==> src/rtl/m_axi_pkg.sv <==
// Shared types and constants for the single-outstanding AXI command initiator.
// Holds the FSM state encoding, AXI response codes, bus widths and the
// packed record used to hold a latched command.
package m_axi_pkg;

    localparam int ID_W   = 4;
    localparam int ADDR_W = 32;
    localparam int DATA_W = 32;
    localparam int STRB_W = DATA_W / 8;

    localparam logic [1:0] RESP_OKAY   = 2'b00;
    localparam logic [1:0] RESP_SLVERR = 2'b10;

    typedef enum logic [2:0] {
        ST_IDLE,
        ST_WR_REQ,
        ST_WR_RESP,
        ST_RD_REQ,
        ST_RD_RESP,
        ST_RSP
    } state_t;

    // Command fields captured on accept and held as the AXI payload.
    typedef struct packed {
        logic [ADDR_W-1:0] addr;
        logic [DATA_W-1:0] wdata;
        logic [STRB_W-1:0] wstrb;
    } cmd_t;

endpackage

==> src/rtl/m_axi_timeout.sv <==
// Response watchdog: loadable down-counter that flags expiry while running.
// Latency: expired is combinational from the count; load takes effect next edge.
// Backpressure: none; the counter simply holds at zero once expired.
// Ports: clk/areset, load + load_val (reload), run (count enable), expired.
module m_axi_timeout #(
    parameter int unsigned CNT_W = 9
) (
    input  logic             clk,
    input  logic             areset,
    input  logic             load,
    input  logic [CNT_W-1:0] load_val,
    input  logic             run,
    output logic             expired
);

    logic [CNT_W-1:0] cnt_q;

    always_ff @(posedge clk or posedge areset) begin
        if (areset) begin
            cnt_q <= '0;
        end else if (load) begin
            cnt_q <= load_val;
        end else if (run && (cnt_q != '0)) begin
            cnt_q <= cnt_q - CNT_W'(1);
        end
    end

    // Only meaningful while running; a stale zero outside the wait states is masked.
    assign expired = run && (cnt_q == '0);

endmodule

==> src/rtl/m_axi_cmd.sv <==
// Single-outstanding AXI initiator: command/response port to one-beat AW/W/B or AR/R.
// Latency: accept -> AW/W or AR valid next cycle; best case accept -> rsp_valid 3 cycles.
// Backpressure: cmd_ready low while a transaction is in flight; rsp held until rsp_ready.
// Ports: cmd_* (request in), rsp_* (result out), AXI AW/W/B/AR/R master channels.
// Optional build macro M_AXI_TIMEOUT_EN adds a TIMEOUT_CYCLES watchdog on B/R waits;
// without it the block waits for the response indefinitely.
module m_axi_cmd
    import m_axi_pkg::*;
#(
    parameter int unsigned TIMEOUT_CYCLES = 256
) (
    input  logic              clk,
    input  logic              areset,
    // command / response side
    input  logic              cmd_valid_i,
    output logic              cmd_ready_o,
    input  logic              cmd_write_i,
    input  logic [ADDR_W-1:0] cmd_addr_i,
    input  logic [DATA_W-1:0] cmd_wdata_i,
    input  logic [STRB_W-1:0] cmd_wstrb_i,
    output logic              rsp_valid_o,
    input  logic              rsp_ready_i,
    output logic [DATA_W-1:0] rsp_rdata_o,
    output logic              rsp_err_o,
    // AW channel
    output logic [ID_W-1:0]   awid_o,
    output logic [ADDR_W-1:0] awaddr_o,
    output logic              awvalid_o,
    input  logic              awready_i,
    // W channel
    output logic [ID_W-1:0]   wid_o,
    output logic [DATA_W-1:0] wdata_o,
    output logic [STRB_W-1:0] wstrb_o,
    output logic              wlast_o,
    output logic              wvalid_o,
    input  logic              wready_i,
    // AR channel
    output logic [ID_W-1:0]   arid_o,
    output logic [ADDR_W-1:0] araddr_o,
    output logic              arvalid_o,
    input  logic              arready_i,
    // R channel
    input  logic [ID_W-1:0]   rid_i,
    input  logic [DATA_W-1:0] rdata_i,
    input  logic [STRB_W-1:0] rstrb_i,
    input  logic              rlast_i,
    input  logic              rvalid_i,
    output logic              rready_o,
    // B channel
    input  logic [ID_W-1:0]   bid_i,
    input  logic [1:0]        bresp_i,
    input  logic              bvalid_i,
    output logic              bready_o
);

    state_t            state_q, state_d;
    cmd_t              cmd_q;
    logic [ID_W-1:0]   id_q;
    logic [DATA_W-1:0] rdata_q;
    logic              err_q;
    logic              aw_done_q, w_done_q;

    logic accept, aw_hs, w_hs, ar_hs, b_hs, r_hs, rsp_hs;
    logic tmo_expired;
    logic unused_ok;

    // Valids are decoded from registered state only, so they never look at
    // their ready and drop the instant areset asserts.
    assign cmd_ready_o = (state_q == ST_IDLE);
    assign awvalid_o   = (state_q == ST_WR_REQ) && !aw_done_q;
    assign wvalid_o    = (state_q == ST_WR_REQ) && !w_done_q;
    assign wlast_o     = wvalid_o;
    assign arvalid_o   = (state_q == ST_RD_REQ);
    assign bready_o    = (state_q == ST_WR_RESP);
    assign rready_o    = (state_q == ST_RD_RESP);
    assign rsp_valid_o = (state_q == ST_RSP);
    assign rsp_rdata_o = rdata_q;
    assign rsp_err_o   = err_q;

    assign awid_o   = id_q;
    assign wid_o    = id_q;
    assign arid_o   = id_q;
    assign awaddr_o = cmd_q.addr;
    assign araddr_o = cmd_q.addr;
    assign wdata_o  = cmd_q.wdata;
    assign wstrb_o  = cmd_q.wstrb;

    assign accept = cmd_valid_i && cmd_ready_o;
    assign aw_hs  = awvalid_o && awready_i;
    assign w_hs   = wvalid_o && wready_i;
    assign ar_hs  = arvalid_o && arready_i;
    assign b_hs   = bvalid_i && bready_o;
    assign r_hs   = rvalid_i && rready_o;
    assign rsp_hs = rsp_valid_o && rsp_ready_i;

`ifdef M_AXI_TIMEOUT_EN
    localparam int unsigned TMO_W = $clog2(TIMEOUT_CYCLES) + 1;

    logic tmo_load, tmo_run;

    // Reload on every entry into a response wait so each wait gets a full budget.
    assign tmo_load = (state_d != state_q) &&
                      ((state_d == ST_WR_RESP) || (state_d == ST_RD_RESP));
    assign tmo_run  = (state_q == ST_WR_RESP) || (state_q == ST_RD_RESP);

    m_axi_timeout #(
        .CNT_W (TMO_W)
    ) u_timeout (
        .clk      (clk),
        .areset   (areset),
        .load     (tmo_load),
        .load_val (TMO_W'(TIMEOUT_CYCLES - 1)),
        .run      (tmo_run),
        .expired  (tmo_expired)
    );
`else
    assign tmo_expired = 1'b0;
`endif

    // R strobes carry no information for a single-beat read.
    assign unused_ok = ^{rstrb_i, (TIMEOUT_CYCLES != 0)};

    always_comb begin
        state_d = state_q;
        unique case (state_q)
            ST_IDLE: begin
                if (cmd_valid_i) state_d = cmd_write_i ? ST_WR_REQ : ST_RD_REQ;
            end
            ST_WR_REQ: begin
                // AW and W may finish in either order or in the same cycle.
                if ((aw_done_q || aw_hs) && (w_done_q || w_hs)) state_d = ST_WR_RESP;
            end
            ST_WR_RESP: begin
                if (bvalid_i || tmo_expired) state_d = ST_RSP;
            end
            ST_RD_REQ: begin
                if (arready_i) state_d = ST_RD_RESP;
            end
            ST_RD_RESP: begin
                if (rvalid_i || tmo_expired) state_d = ST_RSP;
            end
            ST_RSP: begin
                if (rsp_ready_i) state_d = ST_IDLE;
            end
            default: state_d = ST_IDLE;
        endcase
    end

    always_ff @(posedge clk or posedge areset) begin
        if (areset) begin
            state_q <= ST_IDLE;
        end else begin
            state_q <= state_d;
        end
    end

    always_ff @(posedge clk or posedge areset) begin
        if (areset) begin
            cmd_q     <= '0;
            id_q      <= '0;
            rdata_q   <= '0;
            err_q     <= 1'b0;
            aw_done_q <= 1'b0;
            w_done_q  <= 1'b0;
        end else begin
            if (accept) begin
                cmd_q.addr  <= cmd_addr_i;
                cmd_q.wdata <= cmd_wdata_i;
                cmd_q.wstrb <= cmd_wstrb_i;
                rdata_q     <= '0;
                err_q       <= 1'b0;
                aw_done_q   <= 1'b0;
                w_done_q    <= 1'b0;
            end
            if (aw_hs) aw_done_q <= 1'b1;
            if (w_hs)  w_done_q  <= 1'b1;

            // A real response wins over a watchdog expiry in the same cycle.
            if (b_hs) begin
                err_q <= (bresp_i != RESP_OKAY) || (bid_i != id_q);
            end else if (r_hs) begin
                rdata_q <= rdata_i;
                err_q   <= (rid_i != id_q) || !rlast_i;
            end else if (tmo_expired && (bready_o || rready_o)) begin
                rdata_q <= '0;
                err_q   <= 1'b1;
            end

            // ar_hs needs no bookkeeping: the FSM leaves RD_REQ on it directly.
            if (rsp_hs) id_q <= id_q + ID_W'(1);
        end
    end

    logic unused_ar_hs;
    assign unused_ar_hs = ar_hs;

endmodule
==> config.mk <==
export PLATFORM = ihp-sg13g2
export DESIGN_NAME = m_axi_cmd
export DESIGN_NICKNAME = d
export VERILOG_FILES = /design/src/rtl/m_axi_pkg.sv /design/src/rtl/m_axi_timeout.sv /design/src/rtl/m_axi_cmd.sv
export SDC_FILE = /design/constraint.sdc
export NUM_CORES = 1
export LEC_CHECK = 0
export BUFFER_PORTS_ARGS = -buffer_cell sg13g2_buf_2
export CAP_MARGIN = 20
export CORE_MARGIN = 20
export CORE_UTILIZATION = 50
export DETAILED_ROUTE_END_ITERATION = 7
export HOLD_SLACK_MARGIN = 0.03
export PLACE_DENSITY = 0.91
export SYNTH_ARGS = -nofsm -noshare
export SYNTH_HDL_FRONTEND = slang
export SYNTH_SLANG_ARGS = --single-unit
==> constraint.sdc <==
create_clock -name clk -period 6.82 [get_ports clk]
set_clock_uncertainty 0.05 [all_clocks]
set_input_delay 0.341 -clock clk [delete_from_list [all_inputs] [get_ports clk]]
set_output_delay 0.341 -clock clk [all_outputs]
set_load 0.03 [all_outputs]
==> results by group <==
Timing
  • Final Hold Vio Count: 0
  • Setup ws final: between 4000 and 5000 ps
  • Max-fanout violation count: 1
  • Min Clock Period, post-route: 1866 ps
  • Fin Setup TNS: 0 ps
  • Max-slew violation count: 0
  • Slew @ Worst Pin: 226.6 ps
  • Final worst path period share: 0.2735
  • Rel. slew slack: 0.9096
  • Fmax: between 500 and 600 MHz
  • RSZ-0062 raised after global routing: false
  • Hold slack: around 150 ps
  • Setup Viol. Count Final: 0

Hold path
  • Worst Hold Class: input pin to flop
  • HP Start: cmd_addr_i[11]
  • Hold EP: araddr_o[11]
  • Worst hold stages: 2

Drt
  • Vias per std cell: 5.406
  • DRC: 0
  • DRT iter0 DRCs: 164
  • Metal4 WL post-DR: 162 um
  • Via total after detailed routing: approximately 3500
  • DRT Wirelength: 20.41 mm
  • Routed Antenna Nets: 0
  • Pre-Repair DR Iteration Count: 4
  • Metal2 WL: 11.59 mm
  • WL Metal3: 8.656 mm
  • Top layer in use: Metal4
  • WL/cell: roughly 32 um

Floorplanning
  • Chip width: 171.9 um
  • Die Y: between 150 and 200 um
  • Initial Util: 0.5145
  • Row cnt: 34
  • Core area: 16900 um^2
  • Num ports: 278
  • Die ar.: 29540 um^2
  • Tap cells: 0

Pwr
  • Leakage: 453.4 nW
  • Power per cell area: around 270 nW/um^2
  • Peak VDD IR: 2.003 mV

Clocking
  • CTS tree: done
  • Postcts setup bufs: 0
  • Hold_buf cts: 0
  • CTS sink cnt: 110
  • Clock latency on the worst-skew pair: 330 ps
  • Clock root cell: buf_4
  • CTS Buf Count: 17
  • Max Root-Sink Buffers: 2
  • H-tree depth: 4
  • CTS resizes: 0
  • Clock slew at reported path FFs: 40 ps

Yosys
  • Yosys warns: 1
  • Post-synthesis register bit count: 110
  • Syn nets: between 400 and 500
  • Post-synthesis instance area: 8696 um^2
  • Unique masters post-synth: 26
  • Average instance area after synthesis: around 24 um^2
  • Mapped Cells: 364
  • Register area share after synthesis: 0.6197

GRT
  • Global-route wire length before repair: 28.99 mm
  • Number of global-route vias before repair: 3801
  • Global route overflow: 0
  • Largest net degree at the start of global routing: 17
  • Initial antenna violation count: 0
  • Total track usage: 0.08905

Layout
  • Antenna cell count: 0
  • Share of layout cells above drive strength 1: 0.4672
  • Final design instance area without fill: 11030 um^2
  • Reg area: 5389 um^2
  • FILL cells: 794
  • Most frequent cells in the layout: buf_2 (273), dfrbpq_1 (110), mux2_1 (70)
  • Area Overhead vs Synth: 26.83%
  • Final net count: 765
  • Most common cell after layout, fill and taps aside: buf_2
  • Footprint of the multi-input gates: 2255 um^2

Worst setup path
  • Crit. End Element: flop
  • Crit start category: flop
  • Worst EP required: 6990 ps
  • Top delay family on crit path: buffers and inverters
  • Cell Chain, Critical Path: buf_1, nor2_2, and3_1, a21oi_2, buf_1, buf_1, buf_1, buf_1, buf_1, a22oi_1, inv_1
  • Worst path most repeated cell: buf_1
  • Reg2reg end: rsp_rdata_o[18]
  • R2R setup slack: 4950 ps
  • CP arrival: 2030 ps
  • CP bufs+invs: 7
  • Crit Path Class: flop to flop
  • Critical path's largest stage delay: 200 ps
  • R2R Path Start: state_q[1]
  • CP max stage cell: buf_1
  • Reg2reg path depth: 11
  • CP max FO: 8

Place
  • Setup WS pre-CTS: approximately 4800 ps
  • DP Area: between 10000 and 15000 um^2
  • Hpwl dp: 17.39 mm
  • I/O Buffers: 273
  • Final GP Congestion: 0.6227

Job
  • Max cap viols: 0

Outcome
  • Status: finished, violations left
  • Violated checks: max-fanout violations
-- registers in the layout, indices dropped and copies added (netlist names) --
| register | flops |
|---|---|
| araddr_o | 32 |
| rsp_rdata_o | 32 |
| wdata_o | 32 |
| arid_o | 4 |
| wstrb_o | 4 |
| state_q | 3 |
| aw_done_q | 1 |
| rsp_err_o | 1 |
| w_done_q | 1 |
-- power by group --
group | switching, mW | internal (mW)
Sequential | 0.136 | 1.32
Combinational | 0.708 | 0.452
Clock | 0.147 | 0.178
Total | 0.991 | 1.95
-- metrics by stage --
step                      std cells    util  power (mW)
after floorplan                 364       -       2.275
after detailed placement        621  0.6287       2.635
after global routing            640  0.6525       3.060
after CTS                       640  0.6525       2.963
after global placement          621  0.6287       2.595
final                           640  0.6525       2.942
-- cell type report --
type,count,area share
flip-flops and latches,110,0.4886
repair buffers,315,0.2522
multi-input cells,159,0.2045
clock buffers,17,0.03553
inverters,37,0.01826
clock inverters,2,0.0009870
-- routing by layer --
metal,GRT usage,vias to the layer above
Metal1,-,1832
Metal2,0.2344,1598
Metal3,0.1336,30
Metal4,0,0
Metal5,0,-
-- cell usage after synthesis, drive strengths merged --
library cell / n / share of area
nand2b: 7 / 0.0086
and3: 2 / 0.0029
a21oi: 2 / 0.0027
and2: 3 / 0.0031
o21ai: 5 / 0.0052
xnor2: 9 / 0.015
nor2b: 1 / 0.0010
dfrbpq: 110 / 0.62
buf: 58 / 0.098
nor3: 4 / 0.0067
xor2: 3 / 0.0050
a22oi: 34 / 0.042
nand3: 4 / 0.0042
nand4: 3 / 0.0038
nand2: 6 / 0.0054
nor2: 4 / 0.0042
nand3b: 2 / 0.0029
mux2: 70 / 0.15
inv: 37 / 0.023
-- cells by family (layout without fill, tap and decap cells) --
group | after synthesis | count (layout) | synth area share
DFF | 110 | 110 | 0.6197
buffers and inverters | 95 | 371 | 0.1210
and+or+nand+nor | 36 | 36 | 0.04278
muxes | 70 | 70 | 0.1461
AOI/OAI and AO/OA | 41 | 41 | 0.05035
xor gates and xnor gates | 12 | 12 | 0.02003
-- how the worst max path moves through the flow --
stage / slack [ps] / cells past startpoint / end / start
after global routing: 4810 / 11 / rsp_rdata_o[18] / state_q[1]
after detailed placement: 4820 / 7 / rsp_rdata_o[10] / areset
after global placement: 4880 / 7 / rsp_rdata_o[2] / areset
final: 4950 / 11 / rsp_rdata_o[18] / state_q[1]
after floorplan: 4330 / 1 / araddr_o[0] / areset
after CTS: 4930 / 8 / araddr_o[5] / state_q[0]
Power figures use the tool's default switching activity.
